### src/rtl/spi_master_unit.sv
// SPI mode-0 master: shifts a BITS-wide word out on MOSI and in from MISO, MSB first.
// SCLK half-period is CLK_DIV system clocks; one-cycle start request, one-cycle done pulse.
module spi_master_unit #(
  parameter int BITS    = 8,
  parameter int CLK_DIV = 2
) (
  input  logic            i_clk,
  input  logic            i_rst,
  input  logic            i_start,
  input  logic [BITS-1:0] i_data,
  output logic [BITS-1:0] o_data,
  output logic            o_busy,
  output logic            o_done,
  output logic            o_sclk,
  output logic            o_mosi,
  input  logic            i_miso,
  output logic            o_cs
);

  localparam logic [1:0] S_IDLE  = 2'd0;
  localparam logic [1:0] S_SETUP = 2'd1;
  localparam logic [1:0] S_XFER  = 2'd2;
  localparam logic [1:0] S_HOLD  = 2'd3;

  localparam int CW = (CLK_DIV > 1) ? $clog2(CLK_DIV) : 1;
  localparam int BW = (BITS > 1) ? $clog2(BITS + 1) : 1;

  localparam logic [CW-1:0] CNT_LAST = CW'(CLK_DIV - 1);
  localparam logic [BW-1:0] BIT_LAST = BW'(BITS - 1);

  logic [1:0]      state;
  logic [CW-1:0]   cnt;
  logic [BW-1:0]   bit_cnt;
  logic [BITS-1:0] tx;
  logic [BITS-1:0] rx;
  logic [BITS-1:0] tx_shifted;
  logic [BITS-1:0] rx_shifted;
  logic            tick;

  assign tick = (cnt == CNT_LAST);

  // Shift helpers written so that BITS = 1 needs no special case.
  always_comb begin
    tx_shifted    = tx << 1;
    rx_shifted    = rx << 1;
    rx_shifted[0] = i_miso;
  end

  // NOTE: every register here uses <= so all of them see pre-edge values of each
  // other; blocking assignments would make the result depend on statement order.
  always_ff @(posedge i_clk or posedge i_rst) begin
    if (i_rst) begin
      state   <= S_IDLE;
      cnt     <= '0;
      bit_cnt <= '0;
      tx      <= '0;
      rx      <= '0;
      o_data  <= '0;
      o_busy  <= 1'b0;
      o_done  <= 1'b0;
      o_sclk  <= 1'b0;
      o_mosi  <= 1'b0;
      o_cs    <= 1'b1;
    end else begin
      // NOTE: o_done defaults low each cycle so the single set below is a one-cycle pulse.
      o_done <= 1'b0;

      if (state == S_IDLE) begin
        cnt <= '0;
      end else begin
        cnt <= tick ? '0 : cnt + 1'b1;
      end

      case (state)
        S_IDLE: begin
          if (i_start) begin
            tx      <= i_data;
            rx      <= '0;
            bit_cnt <= '0;
            o_cs    <= 1'b0;
            o_busy  <= 1'b1;
            o_mosi  <= i_data[BITS-1];
            state   <= S_SETUP;
          end
        end

        S_SETUP: begin
          if (tick) begin
            o_sclk <= 1'b1;
            rx     <= rx_shifted;
            state  <= S_XFER;
          end
        end

        S_XFER: begin
          if (tick) begin
            if (o_sclk) begin
              o_sclk  <= 1'b0;
              bit_cnt <= bit_cnt + 1'b1;
              if (bit_cnt == BIT_LAST) begin
                o_mosi <= 1'b0;
                state  <= S_HOLD;
              end else begin
                tx     <= tx_shifted;
                o_mosi <= tx_shifted[BITS-1];
              end
            end else begin
              o_sclk <= 1'b1;
              rx     <= rx_shifted;
            end
          end
        end

        S_HOLD: begin
          if (tick) begin
            o_cs   <= 1'b1;
            o_busy <= 1'b0;
            o_done <= 1'b1;
            o_data <= rx;
            state  <= S_IDLE;
          end
        end

        default: state <= S_IDLE;
      endcase
    end
  end

endmodule

### config.mk
export PLATFORM = asap7
export DESIGN_NAME = spi_master_unit
export DESIGN_NICKNAME = d
export VERILOG_FILES = /design/src/rtl/spi_master_unit.sv
export SDC_FILE = /design/constraint.sdc
export NUM_CORES = 1
export LEC_CHECK = 0
export BUFFER_PORTS_ARGS = -buffer_cell BUFx3_ASAP7_75t_R
export CORE_MARGIN = 1
export CORE_UTILIZATION = 26
export CORNER = BC
export DETAILED_ROUTE_END_ITERATION = 7
export MAX_ROUTING_LAYER = M5
export PLACE_DENSITY = 0.5
export SYNTH_ARGS = -nofsm -noshare
export SYNTH_HDL_FRONTEND = slang
export SYNTH_SLANG_ARGS = --single-unit
export TNS_END_PERCENT = 20
### constraint.sdc
# times in ps, capacitances in fF
create_clock -name i_clk -period 500 [get_ports i_clk]
set_clock_uncertainty 15 [all_clocks]
set_input_delay 75 -clock i_clk [delete_from_list [all_inputs] [get_ports i_clk]]
set_output_delay 75 -clock i_clk [all_outputs]
set_load 2 [all_outputs]
==> results of run 1 <==
-- stage by stage --
stage | area, um2 | hold WS (ps) | power, mW | util [%] | cells
final | 32.16 | 24.30 | 0.6073 | 31.88 | 313
after global routing | 32.16 | 25.81 | 0.6334 | 31.88 | 313
after CTS | 32.16 | 24.81 | 0.6120 | 31.88 | 313
after detailed placement | 31.41 | 24.51 | 0.5456 | 31.13 | 305
after global placement | 31.41 | 24.45 | 0.5448 | 31.13 | 305
after floorplan | 28.31 | 22.10 | 0.5081 | - | 219
-- cell families (layout without fill, tap and decap cells) --
family / after synthesis / in the layout / synth area share, %
AOI/OAI and AO/OA: 58 / 58 / 22.28
xor gates and xnor gates: 1 / 1 / 0.5978
buffers and inverters: 41 / 61 / 9.239
DFF: 35 / 35 / 49.46
other: 1 / 35 / 0.1630
and+or+nand+nor: 49 / 49 / 18.26
-- power by group --
group          internal (mW)  switching [mW]  total [mW]
logic                  0.158           0.147       0.305
registers              0.183          0.0512       0.235
clock network         0.0308          0.0365      0.0672
total                  0.373           0.235       0.607
-- worst max-delay path: stages, from the launching register on --
cell,delay [ps]
DFFASRHQNx1,73
INVx1,50
AND3x1,75
OA21x2,31
-- cells in the mapped netlist, types with 2 or more instances --
library cell | n | area share, %
AND3x1 | 8 | 2.6
AND4x1 | 9 | 3.4
AO21x1 | 19 | 6.2
AO21x2 | 2 | 0.76
AO32x1 | 2 | 0.87
AOI21x1 | 8 | 3.5
BUFx2 | 6 | 1.6
BUFx3 | 2 | 0.65
BUFx6f | 3 | 1.6
DFFASRHQNx1 | 35 | 49
INVx1 | 28 | 4.6
NAND2x1 | 10 | 3.3
NOR2x1 | 4 | 1.3
NOR3x1 | 2 | 1.2
OA211x2 | 3 | 1.3
OA21x2 | 17 | 6.5
OAI21x1 | 5 | 2.2
OR2x2 | 7 | 2.3
OR3x1 | 3 | 0.98
-- final cells by class --
cell class	instances	area (um2)	share of cell area, %
multi-input cells	108	11.04	34.32
clock buffers	7	0.6707	2.085
tie cells	35	1.531	4.760
repair buffers	24	2.100	6.528
inverters	29	1.312	4.080
well taps	74	2.158	6.709
flip-flops and latches	35	13.27	41.25
clock inverters	1	0.08748	0.2720
-- state kept, by name, summed over array words and instances (netlist names) --
signal,cells
o_mosi,1
o_sclk,1
o_done,1
state,2
tx,7
o_data,8
bit_cnt,4
o_busy,1
rx,8
cnt,1
o_cs,1
-- worst min path at each step --
stage	start	endpoint	slack, ps
finish	o_mosi	o_mosi	24
global route	o_busy	o_busy	26
CTS	o_busy	o_busy	25
detailed placement	o_mosi	o_mosi	25
global placement	o_busy	o_busy	24
floorplan	o_busy	o_busy	22
-- layer usage --
layer	up-vias	routed length, um	global-route usage (%)	share of wire (%)
M1	689	-	-	-
M2	973	206	9.349	45
M3	63	211	7.555	46
M4	15	27	1.612	5.9
M5	0	12	1.167	2.6
M6	0	0	-	0
M7	-	0	-	0
==> flow_metrics.env, run 1 <==
export IMPL_nets=250
export IMPL_area_growth_pct=19.89
export IMPL_rr_startpoint="state[1]"
export IMPL_ys_seq_area_share_pct=49.46
export IMPL_finalHoldViolations=0
export IMPL_hold_depth=1
export IMPL_cts_max_level=2
export IMPL_synth_cell_type_count=31
export IMPL_maxCapViolations=0
export IMPL_drtIter0Drc=62
export IMPL_ys_ff_latch=35
export IMPL_synth_async_reset_ratio_pct=100.0
export IMPL_pwr_density_cell_mw_per_mm2=18880
export IMPL_rows=37
export IMPL_vias=1740
export IMPL_die_area_um2=147.8
export IMPL_worstPathRequired_ps=511
export IMPL_track_usage_pct=5.222
export IMPL_cts_setup_buffers=0
export IMPL_cts_hold_buffers_added=0
export IMPL_reg2reg_to="o_data[5]"
export IMPL_post_place_ws_ps=240.8
export IMPL_fillCellCount=482
export IMPL_die_w_um=12.16
export IMPL_min_period_ps=262.6
export IMPL_drv_slew=0
export IMPL_leakagePower_nw=14.60
export IMPL_cts_resized=0
export IMPL_finalSetupViolCount=0
export IMPL_ys_warn_count=1
export IMPL_drc_errors=0
export IMPL_rsz0062_at_grt="false"
export IMPL_path_clk_slew_ps=24
export IMPL_synth_area_um2=26.83
export IMPL_tightest_slew_ps=222.5
export IMPL_endpoint_kind="register"
export IMPL_ff2ff_path_depth=3
export IMPL_fmax_mhz=3808
export IMPL_gp_congestion=0.5286
export IMPL_wire_per_inst_um=1.460
export IMPL_min_path_type="register to register"
export IMPL_core_area_um2=100.9
export IMPL_fp_dieH_um=12.16
export IMPL_wl_um=457
export IMPL_port_buffer_count=24
export IMPL_fin_setup_tns_ps=0
export IMPL_gr_total_overflow=0
export IMPL_root_buffer="BUFx2"
export IMPL_layout_common_cells="35 x DFFASRHQNx1, 35 x TIEHIx1, 28 x INVx1"
export IMPL_worst_slack_ps=237.4
export IMPL_firstDrtPassIters=3
export IMPL_outcome="finished clean"
export IMPL_grt_pass1_vias=1682
export IMPL_synth_ff_type="DFFASRHQNx1"
export IMPL_grt_pass1_wl_um=781
export IMPL_worstSetupEndpoint="o_data[5]"
export IMPL_initial_utilization_pct=26.59
export IMPL_worst_skew_pair_late_latency_ps=38
export IMPL_critical_path_startpoint="state[1]"
export IMPL_avgSynthCellArea_um2=0.1450
export IMPL_max_slew_margin_rel_pct=30.46
export IMPL_cts_sinks=35
export IMPL_setup_worst_path_start_class="register"
export IMPL_ioPinCount=25
export IMPL_clockBufferDepth=2
export IMPL_hpwl_um=314.8
export IMPL_irDropWorstVdd_v=0.003885
export IMPL_numCtsBuffers=5
export IMPL_drive_gt1_share_pct=28.45
export IMPL_cts_tree="done"
export IMPL_crit_type="register to register"
export IMPL_reg2reg_slack_ps=237
export IMPL_detail_route_antenna_nets=0
export IMPL_num_antenna_cells=0
export IMPL_grt_max_degree=36
export IMPL_postSynthCellCount=185
export IMPL_via_per_inst=5.559
export IMPL_cp_max_fo=20
export IMPL_arrival_ps=274
export IMPL_min_period_over_period_pct=52.53
No activity file was read; power rests on OpenSTA's default activity.
==> run 2, diff against run 1 <==
PLACE_DENSITY = 0.51   (was 0.5)
clock period = 240 ps   (was 500 ps; I/O delays follow)
==> run 2 against run 1 <==
Net effect: worst hold slack got worse by 24 ps; sequential share of layout area fell by 1.2 points; largest power group unchanged; first-iteration DRC count fell by 4.8%; sequential cell count did not move; largest cell class unchanged; total power rose by 110%; die area did not move.
==> flow_metrics.env, run 2 (synthesis gave the netlist of run 1 again) <==
export IMPL_irDropWorstVdd_v=0.008453
export IMPL_drc_errors=0
export IMPL_crit_type="register to register"
export IMPL_leakagePower_nw=15.54
export IMPL_finalHoldViolations=0
export IMPL_max_slew_margin_rel_pct=71.32
export IMPL_firstDrtPassIters=4
export IMPL_wl_um=473
export IMPL_die_w_um=12.16
export IMPL_tightest_slew_ps=91.77
export IMPL_reg_largest_list="o_data (8), rx (8), tx (7)"
export IMPL_vias=1805
export IMPL_fmax_mhz=4859
export IMPL_port_buffer_count=24
export IMPL_area_growth_pct=23.42
export IMPL_p_total_mw=1.292
export IMPL_drive_gt1_share_pct=31.60
export IMPL_finalSetupViolCount=0
export IMPL_clockBufferDepth=2
export IMPL_outcome="finished clean"
export IMPL_root_buffer="BUFx2"
export IMPL_grt_pass1_vias=1723
export IMPL_ioPinCount=25
export IMPL_drv_slew=0
export IMPL_gp_congestion=0.5454
export IMPL_core_area_um2=100.9
export IMPL_fin_setup_tns_ps=0
export IMPL_maxCapViolations=0
export IMPL_nets=261
export IMPL_cts_max_level=2
export IMPL_grt_max_degree=36
export IMPL_worstPathRequired_ps=252
export IMPL_die_area_um2=147.8
export IMPL_min_period_over_period_pct=85.75
export IMPL_cts_hold_buffers_added=1
export IMPL_grt_pass1_wl_um=798
export IMPL_setup_worst_path_start_class="register"
export IMPL_drtIter0Drc=59
export IMPL_via_per_inst=5.571
export IMPL_hpwl_um=340.3
export IMPL_pwr_density_cell_mw_per_mm2=39020
export IMPL_cts_tree="done"
export IMPL_min_path_type="primary input to async pin"
export IMPL_rsz0062_at_grt="false"
export IMPL_cp_max_fo=9
export IMPL_cts_setup_buffers=0
export IMPL_numCtsBuffers=5
export IMPL_path_clk_slew_ps=25
export IMPL_gr_total_overflow=0
export IMPL_initial_utilization_pct=26.59
export IMPL_post_route_util_pct=32.82
export IMPL_worst_skew_pair_late_latency_ps=39
export IMPL_track_usage_pct=5.414
export IMPL_detail_route_antenna_nets=0
export IMPL_wire_per_inst_um=1.460
export IMPL_cts_sinks=35
export IMPL_num_antenna_cells=0
export IMPL_arrival_ps=218
export IMPL_endpoint_kind="register"
export IMPL_fp_dieH_um=12.16
export IMPL_min_period_ps=205.8
export IMPL_hold_slack_ps=0.7684
export IMPL_rows=37
export IMPL_cts_resized=0
export IMPL_layout_common_cells="35 x DFFASRHQNx1, 35 x TIEHIx1, 34 x BUFx3"
[run 2: cell types whose count changed in the layout (fill, tap and decap cells not counted)]
cell   delta
BUFx3    +10
BUFx2     +1
[run 2: metal layers]
layer | routed length (um) | part of all wire [%] | global-route usage [%]
M2 | 213 | 45 | 10.12
M6 | 0 | 0 | -
M7 | 0 | 0 | -
M3 | 216 | 46 | 7.369
M5 | 11 | 2.3 | 1.417
M4 | 32 | 6.8 | 1.612
[run 2: final cells by class]
class	instances	area (um2)
well taps	74	2.158
multi-input cells	108	11.04
tie cells	35	1.531
clock inverters	1	0.08748
repair buffers	35	3.047
inverters	29	1.312
clock buffers	7	0.6707
fillers	522	67.77
flip-flops and latches	35	13.27
[run 2: stage by stage]
step           std cells  cell area [um2]  worst slack, ps
6_report             324            33.11            34.19
5_1_grt              324            33.11            26.53
4_1_cts              324            33.11            33.69
3_5_place_dp         315            32.28            35.47
3_3_place_gp         315            32.28            37.41
2_1_floorplan        219            28.31            48.77
[run 2: worst paths after layout]
| kind | startpoint | endpoint | slack [ps] | depth (start not counted) |
|---|---|---|---|---|
| min | i_rst | o_data[7] | 0.8 | 3 |
| min in group i_clk | i_miso | rx[0] | 6 | 4 |
| max reg2reg | o_sclk | rx[0] | 34 | 4 |
| min reg2reg | o_busy | o_busy | 23 | 1 |
| max in group asynchronous | i_rst | o_cs | 172 | 3 |
| max | o_sclk | rx[0] | 34 | 4 |
[run 2: worst max-delay path, cell delays in order (launching register included)]
cell,delay [ps]
DFFASRHQNx1,59
INVx1,14
OR4x1,49
NAND3x2,38
AO21x2,20
[run 2: where the power goes]
| group | switching [mW] | internal [mW] | total, mW | leakage (nW) |
|---|---|---|---|---|
| Clock | 0.0775 | 0.0642 | 0.142 | 0.554 |
| Combinational | 0.338 | 0.350 | 0.688 | 10.9 |
| Sequential | 0.0810 | 0.381 | 0.462 | 4.12 |
==> run 3, diff against run 2 <==
PLACE_DENSITY = 0.5   (was 0.51)
clock period = 205 ps   (was 240 ps; I/O delays follow)
==> run 3 against run 2 <==
Net effect: the run now ends with negative hold slack unresolved; routed wire length grew 1.9%; via count grew 3.7%; register-to-register slack lost 25 ps; cell count grew 4.3%; critical endpoint is now tx[4]; highest routed layer unchanged.
==> flow_metrics.env, run 3 (synthesis gave the netlist of run 1 again) <==
export IMPL_arrival_ps=206
export IMPL_num_antenna_cells=0
export IMPL_die_w_um=12.16
export IMPL_cts_max_level=2
export IMPL_setup_worst_path_start_class="register"
export IMPL_cts_resized=0
export IMPL_nets=275
export IMPL_wire_per_inst_um=1.426
export IMPL_crit_type="register to register"
export IMPL_finalInstanceArea_um2=34.39
export IMPL_regArea_um2=13.27
export IMPL_drive_gt1_share_pct=35.23
export IMPL_layout_common_cells="41 x BUFx3, 35 x DFFASRHQNx1, 35 x TIEHIx1"
export IMPL_rsz0062_at_grt="false"
export IMPL_multi_input_area_um2=11.04
export IMPL_firstDrtPassIters=2
export IMPL_wl_um=482
export IMPL_cts_sinks=35
export IMPL_outcome="complete, but fails checks"
export IMPL_detail_route_antenna_nets=0
export IMPL_layout_commonest_cell="BUFx3"
export IMPL_numCtsBuffers=5
export IMPL_hpwl_um=349.3
export IMPL_gr_total_overflow=0
export IMPL_rows=37
export IMPL_ioPinCount=25
export IMPL_hold_slack_ps=-0.1430
export IMPL_core_area_um2=100.9
export IMPL_pwr_density_cell_mw_per_mm2=45540
export IMPL_cts_tree="done"
export IMPL_tightest_slew_ps=81.50
export IMPL_min_period_over_period_pct=95.29
export IMPL_max_slew_margin_rel_pct=74.53
export IMPL_drtIter0Drc=51
export IMPL_grt_max_degree=36
export IMPL_irDropWorstVdd_v=0.009461
export IMPL_via_per_inst=5.538
export IMPL_finalSetupViolCount=0
export IMPL_drv_slew=0
export IMPL_port_buffer_count=24
export IMPL_root_buffer="BUFx2"
export IMPL_violations="negative hold slack"
export IMPL_gp_congestion=0.5480
export IMPL_cp_max_fo=15
export IMPL_cts_setup_buffers=0
export IMPL_reg_largest_list="o_data (8), rx (8), tx (7)"
export IMPL_p_total_mw=1.566
export IMPL_leakagePower_nw=16.82
export IMPL_finalHoldViolations=1
export IMPL_clockBufferDepth=2
export IMPL_initial_utilization_pct=26.59
export IMPL_vias=1872
export IMPL_grt_pass1_vias=1866
export IMPL_maxCapViolations=0
export IMPL_cts_hold_buffers_added=4
export IMPL_endpoint_kind="register"
export IMPL_min_period_ps=195.4
export IMPL_drc_errors=0
export IMPL_fillCellCount=522
export IMPL_fin_cells=338
export IMPL_fin_setup_tns_ps=0
export IMPL_worst_skew_pair_late_latency_ps=39
export IMPL_placed_cells=323
export IMPL_worstPathRequired_ps=215
export IMPL_track_usage_pct=5.513
export IMPL_fp_dieH_um=12.16
export IMPL_area_growth_pct=28.21
export IMPL_min_path_type="primary input to async pin"
export IMPL_fmax_mhz=5119
export IMPL_die_area_um2=147.8
export IMPL_placed_cell_area_um2=33.04
export IMPL_path_clk_slew_ps=26
export IMPL_grt_pass1_wl_um=828
run 3: changes by cell type in the layout (fill, tap and decap cells not counted), sizes merged:
cell,change
BUF,+14
run 3: path summary, 6_finish.rpt:
path / cells past startpoint / end / slack [ps] / startpoint
hold reg to reg: 1 / o_busy / 23 / o_busy
min in group i_clk: 3 / tx[4] / 2 / i_data[4]
hold / removal: 3 / o_data[6] / -0.1 / i_rst
setup reg to reg: 5 / tx[4] / 10 / state[0]
max in group asynchronous: 3 / o_cs / 133 / i_rst
setup / recovery: 5 / tx[4] / 10 / state[0]
run 3: cell type report:
type	instances	share of cell area, %
Inverter	29	3.815
Sequential cell	35	38.58
Clock buffer	7	2.247
Clock inverter	1	0.2120
Timing Repair Buffer	49	12.34
Tie cell	35	4.451
Multi-Input combinational cell	108	32.09
Tap cell	74	6.274
run 3: metal layers:
| layer | vias to the layer above | GRT usage (%) | wire length [um] |
|---|---|---|---|
| M5 | 0 | 1.028 | 11 |
| M2 | 1048 | 9.158 | 201 |
| M7 | - | - | 0 |
| M6 | 0 | - | 0 |
| M4 | 16 | 1.720 | 29 |
| M1 | 739 | - | - |
| M3 | 69 | 8.707 | 239 |
run 3: per-stage QoR:
step                setup slack (ps)  hold slack, ps  util (%)
floorplan                      13.77           22.10         -
global placement               16.30           24.58     32.75
detailed placement             16.80           23.81     32.75
CTS                            11.43          0.1471     33.88
global route                   6.253         0.01021     34.09
finish                         9.648         -0.1430     34.09
run 3: critical path, stage by stage, from the launching register on:
cell and delay, ps:
DFFASRHQNx1 65, BUFx6f 24, OA21x2 23, BUFx3 21, AO21x1 14, OA21x2 15
run 3: report_power, final:
| part | internal [mW] | switching (mW) |
|---|---|---|
| logic | 0.442 | 0.411 |
| registers | 0.446 | 0.0876 |
| clock network | 0.0902 | 0.0892 |
| total | 0.978 | 0.588 |
